### src/rtl/tqvp_jnms_pdm_tx_if.sv
// TinyQV peripheral register bus: address/data/strobes from the CPU, read data back.
interface tqvp_jnms_pdm_tx_if;
  logic [5:0]  address;
  logic [31:0] data_in;
  logic [1:0]  data_write_n;
  logic [1:0]  data_read_n;
  logic [31:0] data_out;
  logic        data_ready;

  modport master (
    output address, data_in, data_write_n, data_read_n,
    input  data_out, data_ready
  );

  modport slave (
    input  address, data_in, data_write_n, data_read_n,
    output data_out, data_ready
  );
endinterface

### src/rtl/tqvp_jnms_pdm_tx.sv
// PDM transmitter: PCM samples from a small FIFO are turned into a 1-bit stream
// by a first-order sigma-delta modulator, clocked out with a programmable pdm_clk.
module tqvp_jnms_pdm_tx #(
  parameter int unsigned FIFO_DEPTH = 4,
  parameter int unsigned SAMPLE_W   = 16
) (
  input  logic                     clk,
  input  logic                     rst_n,
  input  logic [7:0]               ui_in,
  output logic [7:0]               uo_out,
  tqvp_jnms_pdm_tx_if.slave        bus,
  output logic                     user_interrupt
);

  localparam int unsigned PTR_W = (FIFO_DEPTH > 1) ? $clog2(FIFO_DEPTH) : 1;
  localparam int unsigned LVL_W = $clog2(FIFO_DEPTH + 1);
  localparam int unsigned ACC_W = SAMPLE_W + 1;

  localparam logic [0:0] IDLE = 1'b0;
  localparam logic [0:0] RUN  = 1'b1;

  logic [0:0]          state, state_next;
  logic                strobe;
  logic                en, irq_en;
  logic [7:0]          div, osr;
  logic [SAMPLE_W-1:0] mem [FIFO_DEPTH];
  logic [PTR_W-1:0]    rd_ptr, wr_ptr;
  logic [LVL_W-1:0]    level;
  logic                ovf, udr;
  logic [SAMPLE_W-1:0] cur;
  logic [ACC_W-1:0]    acc;
  logic [7:0]          bitcnt, phase;
  logic                pdm_clk, pdm_data;

  // Bus decode
  logic wr_any, wr_ctrl, wr_clr, push_req, flush;
  logic lane1, lane2;
  assign wr_any   = (bus.data_write_n != 2'b11);
  assign lane1    = (bus.data_write_n == 2'b01) || (bus.data_write_n == 2'b10);
  assign lane2    = (bus.data_write_n == 2'b10);
  assign wr_ctrl  = wr_any && (bus.address == 6'h00);
  assign push_req = lane1  && (bus.address == 6'h04);
  assign wr_clr   = wr_any && (bus.address == 6'h08);
  assign flush    = wr_clr && bus.data_in[2];

  // FIFO handshake against pre-cycle state; flush overrides a same-cycle push
  logic empty, full, need, pop, push, underrun, ovf_set;
  assign empty    = (level == '0);
  assign full     = (level == LVL_W'(FIFO_DEPTH));
  assign need     = strobe && (bitcnt == 8'd0);
  assign pop      = need && !empty;
  assign underrun = need && empty;
  assign push     = push_req && !flush && (!full || pop);
  assign ovf_set  = push_req && !flush && full && !pop;

  logic [SAMPLE_W-1:0] used, u;
  logic [ACC_W-1:0]    sum;
  assign used = pop ? mem[rd_ptr] : cur;
  assign u    = used ^ {1'b1, {(SAMPLE_W-1){1'b0}}};
  assign sum  = {1'b0, acc[SAMPLE_W-1:0]} + {1'b0, u};

  always_ff @(posedge clk) begin
    if (!rst_n) state <= IDLE;
    else        state <= state_next;
  end

  // Next state; a strobe fires on start-up and on every pdm_clk falling edge
  always_comb begin
    state_next = state;
    strobe     = 1'b0;
    case (state)
      IDLE: begin
        if (en) begin
          state_next = RUN;
          strobe     = 1'b1;
        end
      end
      RUN: begin
        if (!en)                          state_next = IDLE;
        else if ((phase == div) && pdm_clk) strobe   = 1'b1;
      end
      default: state_next = IDLE;
    endcase
  end

  always_ff @(posedge clk) begin
    if (push) mem[wr_ptr] <= bus.data_in[SAMPLE_W-1:0];
  end

  always_ff @(posedge clk) begin
    if (!rst_n) begin
      en <= 1'b0; irq_en <= 1'b0; div <= 8'd0; osr <= 8'd0;
      rd_ptr <= '0; wr_ptr <= '0; level <= '0;
      ovf <= 1'b0; udr <= 1'b0; cur <= '0; acc <= '0;
      bitcnt <= 8'd0; phase <= 8'd0; pdm_clk <= 1'b0; pdm_data <= 1'b0;
      user_interrupt <= 1'b0;
    end else begin
      if (wr_ctrl) begin
        en     <= bus.data_in[0];
        irq_en <= bus.data_in[1];
        if (lane1) div <= bus.data_in[15:8];
        if (lane2) osr <= bus.data_in[23:16];
      end

      if (flush) begin
        level <= '0; rd_ptr <= '0; wr_ptr <= '0;
      end else begin
        if (push) wr_ptr <= wr_ptr + PTR_W'(1);
        if (pop)  rd_ptr <= rd_ptr + PTR_W'(1);
        if (push && !pop)      level <= level + LVL_W'(1);
        else if (pop && !push) level <= level - LVL_W'(1);
      end

      // Set wins over a same-cycle software clear
      if (ovf_set)                     ovf <= 1'b1;
      else if (wr_clr && bus.data_in[0]) ovf <= 1'b0;
      if (underrun)                    udr <= 1'b1;
      else if (wr_clr && bus.data_in[1]) udr <= 1'b0;

      if (pop) cur <= mem[rd_ptr];

      if (state_next == IDLE) begin
        phase <= 8'd0; pdm_clk <= 1'b0; pdm_data <= 1'b0;
        acc <= '0; bitcnt <= 8'd0;
      end else begin
        if (state == RUN) begin
          if (phase == div) begin
            phase   <= 8'd0;
            pdm_clk <= ~pdm_clk;
          end else begin
            phase <= phase + 8'd1;
          end
        end
        if (strobe) begin
          acc      <= sum;
          pdm_data <= sum[SAMPLE_W];
          bitcnt   <= (bitcnt == osr) ? 8'd0 : bitcnt + 8'd1;
        end
      end

      user_interrupt <= irq_en && en && (level <= LVL_W'(FIFO_DEPTH / 2));
    end
  end

  assign uo_out         = {5'b0, pdm_data, pdm_clk, 1'b0};
  assign bus.data_ready = 1'b1;

  // Read mux, combinational on address
  logic [31:0] rdata;
  always_comb begin
    rdata = '0;
    case (bus.address)
      6'h00:   rdata = {8'h00, osr, div, 6'h00, irq_en, en};
      6'h04:   rdata = {20'h0, udr, ovf, full, empty, 5'h00, 3'(level)};
      6'h08:   rdata = {{(32-SAMPLE_W){cur[SAMPLE_W-1]}}, cur};
      default: rdata = '0;
    endcase
  end
  assign bus.data_out = rdata;

  logic unused_ok;
  assign unused_ok = ^{ui_in, bus.data_read_n, bus.data_in, acc[SAMPLE_W]};

endmodule
### src/flat_wrapper.sv
// flat-port wrapper written by rule: the top's interface ports become plain ports
module tqvp_jnms_pdm_tx_flat 
#(
  parameter int unsigned FIFO_DEPTH = 4,
  parameter int unsigned SAMPLE_W   = 16
)
  (clk, rst_n, ui_in, uo_out, user_interrupt, bus_address, bus_data_in, bus_data_write_n, bus_data_read_n, bus_data_out, bus_data_ready);
  tqvp_jnms_pdm_tx_if bus_i ();
  input  logic clk;
  input  logic rst_n;
  input  logic [7:0] ui_in;
  output logic [7:0] uo_out;
  output logic user_interrupt;
  input wire logic [$bits(bus_i.address)-1:0] bus_address;
  input wire logic [$bits(bus_i.data_in)-1:0] bus_data_in;
  input wire logic [$bits(bus_i.data_write_n)-1:0] bus_data_write_n;
  input wire logic [$bits(bus_i.data_read_n)-1:0] bus_data_read_n;
  output wire logic [$bits(bus_i.data_out)-1:0] bus_data_out;
  output wire logic [$bits(bus_i.data_ready)-1:0] bus_data_ready;
  assign bus_i.address = bus_address;
  assign bus_i.data_in = bus_data_in;
  assign bus_i.data_write_n = bus_data_write_n;
  assign bus_i.data_read_n = bus_data_read_n;
  assign bus_data_out = bus_i.data_out;
  assign bus_data_ready = bus_i.data_ready;
  tqvp_jnms_pdm_tx #(.FIFO_DEPTH(FIFO_DEPTH), .SAMPLE_W(SAMPLE_W)) u_core (.clk(clk), .rst_n(rst_n), .ui_in(ui_in), .uo_out(uo_out), .bus(bus_i), .user_interrupt(user_interrupt));
endmodule
### config.mk
export PLATFORM = ihp-sg13g2
export DESIGN_NAME = tqvp_jnms_pdm_tx_flat
export DESIGN_NICKNAME = d
export VERILOG_FILES = /design/src/rtl/tqvp_jnms_pdm_tx_if.sv /design/src/rtl/tqvp_jnms_pdm_tx.sv /design/src/flat_wrapper.sv
export SDC_FILE = /design/constraint.sdc
export NUM_CORES = 1
export LEC_CHECK = 0
export ABC_AREA = 1
export ABC_CLOCK_PERIOD_IN_PS = 3050
export BUFFER_PORTS_ARGS = -buffer_cell sg13g2_buf_4
export CAP_MARGIN = 10
export CORE_ASPECT_RATIO = 1.4
export CORE_MARGIN = 22
export CORE_UTILIZATION = 60
export CTS_BUF_LIST = sg13g2_buf_2
export CTS_CLUSTER_DIAMETER = 80
export DETAILED_ROUTE_END_ITERATION = 10
export GPL_TIMING_DRIVEN = 0
export PLACE_DENSITY = 0.81
export SETUP_SLACK_MARGIN = 0.4
export SLEW_MARGIN = 5
export SYNTH_ARGS = -nofsm -noshare
export SYNTH_HDL_FRONTEND = slang
export SYNTH_SLANG_ARGS = --single-unit
### constraint.sdc
create_clock -name clk -period 3.05 [get_ports clk]
set_input_delay 0.1525 -clock clk [delete_from_list [all_inputs] [get_ports clk]]
set_output_delay 0.1525 -clock clk [all_outputs]
set_load 0.01 [all_outputs]
; ---- Word-level counts from Yosys, hierarchy flattened
; Memories as Yosys holds them, arrays and structs flattened. A register that Yosys moved wholly into a read port is not among the register bits.
; Index checks and enable logic that the tools add are counted.
[totals]
wordCells = 92
n_memories = 1
ramBits = 64
ff_bits = 79
[op_classes]
bitwise_logic = 4
n_addsub = 7
muxes = 18
order_cmp = 1
eq_ne = 8
reduce_logical = 36
[mem_list]
columns = memory, depth, width, rd, rd_clocked_by_memory_dff, write_ports, line
row1 = u_core.mem, 4, 16, 1, 1, 1, tqvp_jnms_pdm_tx.sv:26  ; logic [SAMPLE_W-1:0] mem [FIFO_DEPTH];
[op_table]
columns = cell, n
row1 = 32-bit case mux with 3 select lines, 1
row2 = 1-bit logical AND, 18
row3 = 16-bit by 16-bit adder with 17-bit output, 1
row4 = 8-bit by 1-bit adder with 8-bit output (second input constant), 2
row5 = 8-bit == test, 2
row6 = 16-bit 2-to-1 mux, 1
row7 = 8-bit 2-to-1 mux, 2
row8 = 1-bit 2-to-1 mux, 9
row9 = 8-bit zero test, 1
row10 = 2-bit AND reduction, 4
row11 = 6-bit by 3-bit == test with 1-bit output (second input constant), 1
row12 = 6-bit by 4-bit == test with 1-bit output (second input constant), 1
row13 = 6-bit zero test, 1
row14 = 3-bit 2-to-1 mux, 2
row15 = 2-bit nonzero test, 3
row16 = 1-bit zero test, 5
row17 = 2-bit by 1-bit adder with 2-bit output (second input constant), 2
row18 = 2-bit 2-to-1 mux, 2
row19 = 1-bit NOT, 4
row20 = 3-bit by 1-bit adder with 3-bit output (second input constant), 1
row21 = 3-bit == test (second input constant), 1
row22 = 3-bit by 2-bit less-or-equal comparator with 1-bit output (second input constant), 1
row23 = 3-bit zero test, 1
row24 = 3-bit by 1-bit subtractor with 3-bit output (second input constant), 1
row25 = 6 further kinds, 7

; ---- Longest topological paths before layout
; Gate-level depths: netlist (run 1).
[depth]
ltp_word = 13
ltp_mapped = 30

; ---- Worst setup path after synthesis (run 1)
; OpenSTA, ideal clock, no wires.
[synth_path]
kind = register to register
start = register u_core.bitcnt[0]
end = register u_core.acc[15]
t_arrival_ps = 2156
path_slack_ps = 769
setup_time_ps = 125
synth_period_minus_slack_ps = 2281
path_stages_with_launch = 28
path_cell_list = dfrbpq_1 -> buf_8 -> nor4_2 -> and2_2 -> buf_8 -> nand4_1 -> buf_4 -> inv_8 -> nand2_2 -> o21ai_1 -> xor2_1 -> nand2_2 -> nand3_1 -> nand3_1 -> nand2_2 -> nand3_1 -> nand2_2 -> nand2_1 -> nand2_2 -> nand3_1 -> nand2_2 -> nand3_1 -> nand2_2 -> nand2_1 -> nand2_2 -> nand3_1 -> nand2_2 -> a21oi_2
[synth_between]
elab_chain_len = 6
[synth_lines]
columns = item, line
row1 = "start, declared", tqvp_jnms_pdm_tx.sv:32  ; logic [7:0] bitcnt, phase;
row2 = "start signal, assigned", tqvp_jnms_pdm_tx.sv:137  ; bitcnt <= (bitcnt == osr) ? 8'd0 : bitcnt + 8'd1;
row3 = 8-bit zero test (*), tqvp_jnms_pdm_tx.sv:50  ; assign need = strobe && (bitcnt == 8'd0);
row4 = 1-bit logical AND (*), tqvp_jnms_pdm_tx.sv:50
row5 = 1-bit logical AND (*), tqvp_jnms_pdm_tx.sv:51  ; assign pop = need && !empty;
row6 = 16-bit 2-to-1 mux (*), n/a
row7 = 1-bit NOT (no line), n/a
row8 = 16-bit by 16-bit adder with 17-bit output (*), tqvp_jnms_pdm_tx.sv:60  ; assign sum = {1'b0, acc[SAMPLE_W-1:0]} + {1'b0, u};
row9 = "end signal, assigned", tqvp_jnms_pdm_tx.sv:135  ; acc <= sum;
row10 = "end, declared", tqvp_jnms_pdm_tx.sv:31  ; logic [ACC_W-1:0] acc;
; Every way passes the cells marked *; elsewhere a longest branch is shown, timed or not.
; A chain may end at the register's enable or synchronous reset.

; ---- Worst setup path in the final report (run 1)
[layout_path]
start = register u_core.bitcnt[1]
end = register u_core.acc[15]
; The elaborated chain is that of the path after synthesis.

==> reports/results.tsv, run 1 <==
metric	value	unit
run status	finished, violations left	
violations in the final reports	fanout limit	
hpwl dp	24000	um
pins over their fanout limit	1	
ANT cells	0	
initial antenna violation count	0	
final layout net count	1339	
setup violators final	0	
CTS Sinks	145	
netlist area before placement	13800	um^2
launch point of the worst reg-to-reg path	u_core.bitcnt[1]	
max_cap viols	0	
post-placement cell area	16100	um^2
final critical-path required period	2610	ps
CP required	3360	ps
maximum number of pins on one net before global-route repair	17	
Most used DFF post-synth	dfrbpq_1	
type of destination of the critical path	flip-flop	
fraction of final layout cells with drive strength greater than 1	14.9	%
Metal2 layer wirelength in the final routing	16700	um
drt via density	5.55	
relative max-transition margin	89.7	%
final-report hold violation count	0	
synthesized area divided by synthesized cell count	14.8	um^2
Clock H-tree levels	5	
DIE WIDTH	172	um
Chip Height	223	um
post-route total power	3.60	mW
Routed wire per std cell	23.9	um
Power Density	207	nW/um^2
crit path DAT	2920	ps
TritonCTS clock tree	built	
number of register bits inferred by synthesis	145	
drc violations	0	
post-route clock period utilization	85.6	%
transition time at the pin with the least slew margin	257	ps
buffers added on ports	67	
worst clock skew	20.2	ps
layout overhead on the synthesized area	25.7	%
unrepaired setup endpoints after global routing	true	
class of the most critical setup path	flip-flop to flip-flop	
Crit. Startpoint	u_core.bitcnt[1]	
starting density of the core	60.8	%
insertion delay of the later-clocked pin in the worst-skew pair	430	ps
# IOs	94	
critical hold path startpoint	bus_data_write_n[0]	
area of the die	38500	um^2
overall overflow remaining after global route	0	
R2R cell count	27	
remaining number of nets flagged by the antenna check after routing	0	
Core Box Area	22700	um^2
final-layout setup total negative slack	0	ps
root buffer cell	buf_2	
sequential area share after synthesis	51.5	%
amount of wire on Metal3 after detailed routing	11600	um
aggregate global-route resource usage	10.8	%
Post-Layout Inst Area	17300	um^2
number of global-route vias before repair	6851	
Leak	426	nW
clock tree buffer depth	3	
count of mapped cells out of synthesis	933	
Slew Limit Fails	0	
Ys Warns	1	
post-layout util	76.5	%
TritonCTS Buffers	49	
Hold Path Class	primary input to flip-flop	
routability-driven placement congestion ratio	0.517	
sum of routed wire length over all layers	31100	um
DRC marker count from the first detailed-route iteration	539	
number of tapcells	0	
Peak Freq	383	MHz
wire length of the first global-routing pass	46500	um
clock-pin slew on the worst setup and hold paths	60	ps
Crit Path Max Fanout	5	
via count	7220	
depth of the worst hold-timing path	3	
Worst IR Drop VDD	4200	uV
number of unique standard cell types used by synthesis	34	
placement row count	47	
first-pass detailed-route iteration total	5	
Metal4 layer wire length in the routed design	2800	um
startpoint kind of the worst setup timing path	flip-flop	
## power by group
group | switching, mW | internal, mW | total (mW)
Clock | 0.502 | 0.331 | 0.833
Combinational | 0.0876 | 0.0687 | 0.156
Sequential | 0.0109 | 2.60 | 2.61
Total | 0.600 | 3.00 | 3.60
## layer usage
layer   track usage (%)  part of all wire [%]  vias to the layer above
Metal1                -                     -                     3687
Metal2             29.5                    54                     3177
Metal3             14.2                    37                      354
Metal4             1.29                   9.0                        2
Metal5                0                  0.12                        -
## cells in the mapped netlist, types with 2 or more instances
master,count,share of area [%]
nor3_1,27,1.8
nor2b_1,8,0.53
and2_1,16,1.1
nand3b_1,2,0.18
dfrbpq_1,145,52
nor2_1,48,2.5
nand2b_1,8,0.53
buf_8,4,0.68
buf_1,54,2.8
xor2_1,10,1.1
and3_1,2,0.18
nand3_1,17,1.1
a22oi_1,16,1.3
mux2_2,4,0.58
xnor2_1,19,2.0
inv_1,94,3.7
o21ai_1,131,8.6
nand2_1,194,10
a21oi_1,84,5.5
nand4_1,5,0.39
or2_2,5,0.39
nor4_2,2,0.32
nand2_2,20,1.6
or2_1,6,0.39
a21oi_2,3,0.32
## final cells by class
class                           instances  area, um^2
Buffer                                 60         521
Timing Repair Buffer                  153        1860
Inverter                               96         539
Fill cell                            1043        5340
Clock inverter                         15        81.6
Sequential cell                       145        7140
Multi-Input combinational cell        630        5660
Clock buffer                           49         445
Tie cell                              152        1100
## cell families (layout without fill, tap and decap cells)
group                     Yosys count  after routing  share of synthesized area [%]
and+or+nand+nor                   363            363                           21.4
AOI/OAI and AO/OA                 234            234                           15.7
buffers and inverters             156            373                           7.59
DFF                               145            145                           51.5
xor gates and xnor gates           29             29                           3.05
muxes                               4              4                          0.579
other                               2            152                          0.105
## worst max-delay path, cell delays in order (launching register included)
cell      delay (ps)
dfrbpq_1         240
nor4_2           150
and2_2           140
buf_8             80
nand4_1          160
buf_8            130
inv_8             30
nand2_2           40
o21ai_1           90
xor2_1           210
nand2_2           80
nand3_1           60
nand3_1          140
nand2_2           60
nand3_1           90
buf_1            100
nand2_2           40
nand2_2           50
nand2_2           40
nand3_1          110
nand2_2           50
nand3_1           90
nand2_2           60
nand2_2           50
nand2_2           50
nand3_1          100
nand2_2           50
a21oi_2           50
## final timing paths
path	end	slack [ps]
worst min register to register	u_core.mem[1][9]	300
worst min-delay path	u_core.en	110
worst max-delay path	u_core.acc[15]	440
worst max register to register	u_core.acc[15]	440
## sequential cells by signal, summed over array words and instances (netlist names), 2 cells and up, named ones only
register and flops:
u_core.acc 16, u_core.bitcnt 8, u_core.cur 16, u_core.div 8
u_core.level 3, u_core.mem 64, u_core.osr 8, u_core.phase 8
u_core.rd_ptr 2, u_core.wr_ptr 2
## cells in the final DEF (no fill, tap or decap), types with 27 or more instances in the layout
master | netlist | routed
buf_4 | 1 | 68
o21ai_1 | 131 | 131
a21oi_1 | 84 | 84
buf_1 | 54 | 109
nor2_1 | 48 | 46
dfrbpq_1 | 145 | 126
nand2_1 | 194 | 188
tiehi | 1 | 146
buf_2 | 1 | 53
nor3_1 | 27 | 27
inv_1 | 94 | 108
## timing repair
item	CTS	global route
hold buffers	24	2
resized for setup	3	32
hold endpoints to repair	82	2
endpoints found under the setup margin	3	7
pin swaps	4	12
setup buffers	6	16
## per-stage QoR
step	instances	worst slack, ps	hold slack (ps)
finish	1300	439	111
global route	1300	221	26.1
global placement	1150	503	278
floorplan	1083	769	268
CTS	1282	404	15.8
detailed placement	1188	358	282
Note: power is estimated with default switching activity, not from simulation.
==> run 2, diff against run 1 <==
ABC_AREA = default   (was 1)
PLACE_DENSITY = 0.8   (was 0.81)
==> reports/results.tsv, run 2 <==
metric	value	unit	change
run status	finished, violations left		
violations in the final reports	fanout limit, setup timing		
TritonCTS Buffers	49		unchanged
TritonCTS clock tree	built		
leading cell types in the layout, fill and taps excluded	tiehi, dfrbpq_1, buf_1, mux2_1, nor2_1		
number of register bits inferred by synthesis	145		unchanged
worst setup slack for register-to-register paths	-70	ps	-510 ps
number of tapcells	0		unchanged
class of the most critical setup path	flip-flop to flip-flop		
CTS Sinks	145		unchanged
Leak	461	nW	+8.2%
final-report hold violation count	0		unchanged
transition time at the pin with the least slew margin	361	ps	+104 ps
biggest area consumer among synthesized cells	dfrbpq_1		
net load switching power	0.594	mW	-1.1%
DRC marker count from the first detailed-route iteration	435		-19%
stage delay of the slowest cell on the critical path	230	ps	about the same
initial antenna violation count	0		unchanged
mux cell area share after synthesis	16.8	%	+16 points
final critical-path required period	3120	ps	+505 ps
xor and xnor fraction of the mapped netlist area	6.11	%	+3.1 points
startpoint kind of the worst setup timing path	flip-flop		
number of flip-flops in the largest register	64		unchanged
buffers added on ports	67		unchanged
starting density of the core	61.0	%	+0.19 points
overall overflow remaining after global route	0		unchanged
layout overhead on the synthesized area	26.7	%	
number of global-route vias before repair	6300		-8.0%
Clock H-tree levels	5		unchanged
max_cap viols	0		unchanged
unrepaired setup endpoints after global routing	true		
cell repeated most along the worst path	buf_1		
Clock Power Share	23.1	%	about the same
pins over their fanout limit	1		unchanged
dominant combinational cell family by area after synthesis	multiplexers		
CP required	3380	ps	+20 ps
compound-gate portion of the synthesized area	6.08	%	-9.6 points
hpwl dp	21600	um	-9.8%
placement row count	48		+2.1%
Routed wire per std cell	25.2	um	+5.3%
Hold Path Class	primary input to flip-flop		
first-pass detailed-route iteration total	5		unchanged
ANT cells	0		unchanged
clock-pin slew on the worst setup and hold paths	70	ps	about the same
# IOs	94		unchanged
Final WS setup	-66.0	ps	-505 ps
post-route clock period utilization	102	%	+17 points
fraction of final layout cells with drive strength greater than 1	16.4	%	+1.5 points
Core Box Area	23800	um^2	+4.8%
drt via density	5.53		-0.47%
routability-driven placement congestion ratio	0.518		+0.25%
wire length of the first global-routing pass	44000	um	-5.4%
Simple-Gate Fraction of Synth Area	16.0	%	-5.5 points
worst clock skew	24.5	ps	+4.33 ps
insertion delay of the later-clocked pin in the worst-skew pair	440	ps	about the same
Chip Height	228	um	+2.0%
drc violations	0		unchanged
endpoint of the most critical register-to-register path	u_core.acc[3]		
post-layout util	77.3	%	+0.81 points
share of Yosys cell area claimed by the top area cell type	49.0	%	-2.5 points
R2R cell count	34		+26%
sequential share of power	72.2	%	-0.3 points
registers with the most flip-flops	u_core.mem: 64 flops, u_core.acc: 16 flops, u_core.cur: 16 flops		
Slew Limit Fails	0		unchanged
Most used DFF post-synth	dfrbpq_1		
relative max-transition margin	85.6	%	-4.2 points
netlist area before placement	14500	um^2	+5.1%
combinational share of power	4.7	%	+0.4 points
most common library cells after synthesis	dfrbpq_1, mux2_1, nor2_1, buf_1, and2_1		
clock tree buffer depth	3		unchanged
DIE WIDTH	175	um	+1.9%
end point of the critical path	u_core.acc[3]		
register with the highest flop count	u_core.mem		
type of destination of the critical path	flip-flop		
sequential area share after synthesis	49.0	%	-2.5 points
area of the die	40000	um^2	+4.0%
Post-Layout Inst Area	18400	um^2	+5.9%
cell type of the slowest stage on the worst timing path	mux4_1		
Worst IR Drop VDD	2280	uV	-46%
post-placement cell area	16800	um^2	+4.0%
Power Density	197	nW/um^2	-5.3%
leading cell type in the layout, fill and taps excluded	tiehi		
post-route total power	3.61	mW	+0.35%
switching part of the total power	16.5	%	-0.24 points
Ys Warns	1		unchanged
aggregate global-route resource usage	9.85	%	-0.97 points
via count	6390		-11%
Crit Path Max Fanout	3		-2
crit path DAT	3440	ps	+520 ps
final-layout setup total negative slack	-66.0	ps	-66.0 ps
number of unique standard cell types used by synthesis	37		+8.8%
count of mapped cells out of synthesis	765		-18%
most area-consuming cells after synthesis	dfrbpq_1, mux2_1, nor2_1		
leading cell type by number of instances after synthesis	dfrbpq_1		
maximum number of pins on one net before global-route repair	17		unchanged
internal power consumption	3.02	mW	+0.64%
final layout net count	1195		-11%
sum of routed wire length over all layers	29100	um	-6.3%
remaining number of nets flagged by the antenna check after routing	0		unchanged
synthesized area divided by synthesized cell count	19.0	um^2	+28%
Peak Freq	321	MHz	-16%
setup violators final	1		+1
root buffer cell	buf_2		
==> run 2: final cells by class <==
cell class | instances | area (um^2)
flip-flops and latches | 145 | 7120
multi-input cells | 518 | 6550
fillers | 976 | 5410
repair buffers | 177 | 2180
tie cells | 152 | 1100
plain buffers | 74 | 749
clock buffers | 49 | 445
inverters | 26 | 143
clock inverters | 15 | 81.6
==> run 2: power by group through the flow <==
stage | combinational, mW | clock, mW | sequential, mW
floorplan | 0.0846 | 0 | 2.65
global placement | 0.134 | 0 | 2.65
detailed placement | 0.139 | 0 | 2.65
CTS | 0.162 | 0.824 | 2.61
global route | 0.184 | 0.918 | 2.60
finish | 0.170 | 0.834 | 2.61
==> run 2: timing repair <==
| item | CTS | global route |
|---|---|---|
| setup buffers | 37 | 18 |
| hold buffers | 25 | 0 |
| endpoints found under the hold margin | 85 | 0 |
| pin swaps | 17 | 9 |
| resized for setup | 21 | 38 |
| endpoints found under the setup margin | 27 | 43 |
==> run 2: cells by family (layout without fill, tap and decap cells) <==
group,after synthesis,after routing
xor gates and xnor gates,61,61
other,2,152
muxes,118,118
DFF,145,145
AOI/OAI and AO/OA,82,82
buffers and inverters,100,341
and+or+nand+nor,257,257
==> run 2: per-stage QoR <==
step / setup slack (ps) / instances / hold slack (ps)
2_1_floorplan: 585 / 915 / 278
3_3_place_gp: 244 / 982 / 305
3_5_place_dp: -248 / 1012 / 309
4_1_cts: 258 / 1138 / 66.8
5_1_grt: -242 / 1156 / 47.4
6_report: -66.0 / 1156 / 85.2
==> run 2: critical path: cells and delay by family (launching register included) <==
family	cells	cell delay, ps
muxes	1	230
DFF	1	200
buffers and inverters	26	1900
AOI/OAI and AO/OA	2	290
and+or+nand+nor	3	180
xor gates and xnor gates	2	220
==> run 2: metal layers <==
metal	track usage, %	wire length, um
Metal5	0	23
Metal4	0.813	1880
Metal3	13.3	11100
Metal2	27.1	16200
==> run 2: how the worst min path moves through the flow <==
stage                     start                     to  slack (ps)  depth (start not counted)
6_report         bus_address[2]             u_core.ovf          90                          5
5_1_grt          bus_address[2]             u_core.ovf          50                          5
4_1_cts          bus_address[2]             u_core.ovf          70                          5
3_5_place_dp   u_core.mem[1][5]       u_core.mem[1][5]         310                          1
3_3_place_gp   u_core.rd_ptr[1]       u_core.rd_ptr[1]         310                          2
2_1_floorplan     u_core.irq_en  u_core.user_interrupt         280                          2
==> run 3, diff against run 2 <==
--- a/config.mk
+++ b/config.mk
@@ -17,4 +17,3 @@
 export GPL_TIMING_DRIVEN = 0
-export PLACE_DENSITY = 0.8
-export SETUP_SLACK_MARGIN = 0.4
+export PLACE_DENSITY = 0.94
 export SLEW_MARGIN = 5
--- a/constraint.sdc
+++ b/constraint.sdc
@@ -3,2 +3,2 @@
 set_output_delay 0.1525 -clock clk [all_outputs]
-set_load 0.01 [all_outputs]
+set_load 0.1 [all_outputs]
==> reports/results.tsv, run 3 (synthesized netlist as in run 2, its figures left out) <==
metric	value	unit	change
endpoint of the most critical register-to-register path	u_core.acc[14]		
crit path DAT	3260	ps	-180 ps
number of flip-flops in the largest register	64		unchanged
number of tapcells	0		unchanged
non-filler cells, final	1110		-4.0%
final critical-path required period	2950	ps	-171 ps
stage delay of the slowest cell on the critical path	220	ps	about the same
registers with the most flip-flops	u_core.mem: 64 flops, u_core.acc: 16 flops, u_core.cur: 16 flops		
aggregate global-route resource usage	10.2	%	+0.32 points
number of global-route vias before repair	6371		+1.1%
first-pass detailed-route iteration total	4		-1
cell family with the largest share of critical-path delay	simple AND/OR/NAND/NOR gates		
remaining number of nets flagged by the antenna check after routing	0		unchanged
Leak	495	nW	+7.4%
# IOs	94		unchanged
pins over their fanout limit	1		unchanged
violations in the final reports	fanout limit		
end point of the critical path	u_core.acc[14]		
final-report hold violation count	0		unchanged
TritonCTS clock tree	built		
post-route clock period utilization	96.6	%	-5.6 points
R2R cell count	20		-41%
Power Density	204	nW/um^2	+3.6%
Slew Limit Fails	0		unchanged
Crit Path Max Fanout	8		+5
leading cell types in the layout, fill and taps excluded	tiehi, dfrbpq_1, mux2_1, buf_1, nor2_1		
drc violations	0		unchanged
layout overhead on the synthesized area	22.8	%	
ANT cells	0		unchanged
max_cap viols	0		unchanged
relative max-transition margin	81.5	%	-4.1 points
DRC marker count from the first detailed-route iteration	487		+12%
drt via density	5.83		+5.5%
Crit. Startpoint	u_core.phase[4]		
Clock H-tree levels	5		unchanged
placement row count	48		unchanged
setup violators final	0		-1
unrepaired setup endpoints after global routing	true		
worst setup slack for register-to-register paths	100	ps	+170 ps
TritonCTS Buffers	49		unchanged
CTS Sinks	145		unchanged
type of destination of the critical path	flip-flop		
DIE WIDTH	175	um	unchanged
root buffer cell	buf_2		
worst path buffer plus inverter count	6		-77%
class of the most critical setup path	flip-flop to flip-flop		
starting density of the core	61.0	%	unchanged
leading cell type in the layout, fill and taps excluded	tiehi		
Chip Height	228	um	unchanged
Routed wire per std cell	26.8	um	+6.5%
CP required	3360	ps	-20 ps
area of the die	40000	um^2	unchanged
sum of routed wire length over all layers	29800	um	+2.2%
cell type of the slowest stage on the worst timing path	nor4_2		
post-route total power	3.62	mW	+0.42%
post-placement cell area	16800	um^2	about the same
clock-pin slew on the worst setup and hold paths	70	ps	about the same
routability-driven placement congestion ratio	0.571		+10%
hpwl dp	22600	um	+4.6%
maximum number of pins on one net before global-route repair	17		unchanged
startpoint kind of the worst setup timing path	flip-flop		
buffers added on ports	67		unchanged
overall overflow remaining after global route	0		unchanged
final-layout setup total negative slack	0	ps	+66.0 ps
transition time at the pin with the least slew margin	463	ps	+102 ps
launch point of the worst reg-to-reg path	u_core.phase[4]		
list of cells traversed by the critical path	buf_8 -> xor2_1 -> nor4_2 -> a21o_1 -> buf_8 -> buf_2 -> nand2_2 -> buf_8 -> buf_4 -> mux2_2 -> a221oi_1 -> a221oi_1 -> or3_1 -> a221oi_1 -> buf_2 -> a21oi_2 -> nor4_2 -> or3_1 -> a21o_1 -> mux2_1		
Metal4 layer wire length in the routed design	1900	um	+0.90%
insertion delay of the later-clocked pin in the worst-skew pair	450	ps	about the same
initial antenna violation count	0		unchanged
register with the highest flop count	u_core.mem		
final layout net count	1149		-3.8%
instance count on the critical path	20		-41%
Post-Layout Inst Area	17800	um^2	-3.1%
worst clock skew	37.2	ps	+12.7 ps
Placed Cells incl. Taps	1011		-0.099%
depth of the worst hold-timing path	5		unchanged
amount of wire on Metal3 after detailed routing	11200	um	+1.3%
Metal2 layer wirelength in the final routing	16700	um	+3.1%
via count	6474		+1.3%
wire length of the first global-routing pass	45500	um	+3.3%
count of fill cells added during filler insertion	963		-1.3%
Core Box Area	23800	um^2	unchanged
run status	finished, violations left		
Hold Path Class	primary input to flip-flop		
Worst IR Drop VDD	1690	uV	-26%
clock tree buffer depth	3		unchanged
fraction of final layout cells with drive strength greater than 1	13.9	%	-2.6 points
Peak Freq	340	MHz	+5.8%
post-layout util	74.9	%	-2.4 points
## run 3: changes by cell type in the layout (fill, tap and decap cells not counted), moves of 2 or more
cell / change
buf_8: -4
dfrbpq_1: +8
buf_2: -13
nor2_1: +2
buf_4: -4
buf_16: -2
dfrbpq_2: -8
nor2_2: -2
buf_1: -23
## run 3: worst reg2reg max path, stage by stage, from the launching register on
cell and delay (ps):
dfrbpq_1 190, buf_8 80, xor2_1 110, nor4_2 170
a21o_1 150, buf_8 80, buf_2 140, nand2_2 140
buf_8 120, buf_4 110, mux2_2 180, a221oi_1 130
a221oi_1 160, or3_1 160, a221oi_1 140, buf_2 130
a21oi_2 40, nor4_2 220, or3_1 130, a21o_1 110
mux2_1 160
## run 3: cell type report
class	instances	area, um^2	area share, %
Clock buffer	49	445	2.50
Timing Repair Buffer	131	1680	9.45
Inverter	26	142	0.795
Tie cell	152	1100	6.20
Multi-Input combinational cell	518	6530	36.7
Clock inverter	15	81.6	0.459
Sequential cell	145	7100	39.9
Buffer	74	717	4.03
## run 3: per-stage QoR
stage	hold WS (ps)	setup WS, ps
after floorplan	278	585
after global placement	308	273
after detailed placement	310	-201
after CTS	65.8	10.1
after global routing	85.2	-13.0
final	105	105
## run 3: repair_timing
action                                  in CTS  in global routing
pin swaps                                    5                  8
setup buffers                                3                  7
endpoints found under the hold margin       86                  0
hold buffers                                25                  0
resized for setup                            4                  5
endpoints found under the setup margin       5                 12
## run 3: metal layers
metal | track usage [%] | share of wire, %
Metal2 | 28.8 | 56
Metal3 | 13.4 | 38
Metal4 | 0.561 | 6.4
Metal5 | 0 | 0.064
## run 3: how the worst min path moves through the flow
stage | slack (ps) | end | from
5_1_grt | 90 | u_core.ovf | bus_address[2]
2_1_floorplan | 280 | u_core.user_interrupt | u_core.irq_en
3_5_place_dp | 310 | u_core.mem[0][6] | u_core.mem[0][6]
3_3_place_gp | 310 | u_core.mem[0][4] | u_core.mem[0][4]
6_report | 110 | u_core.ovf | bus_address[2]
4_1_cts | 70 | u_core.ovf | bus_address[2]
## run 3: report_power, final
part,switching [mW],internal [mW]
logic,0.0944,0.0865
clock network,0.505,0.331
registers,0.0132,2.59
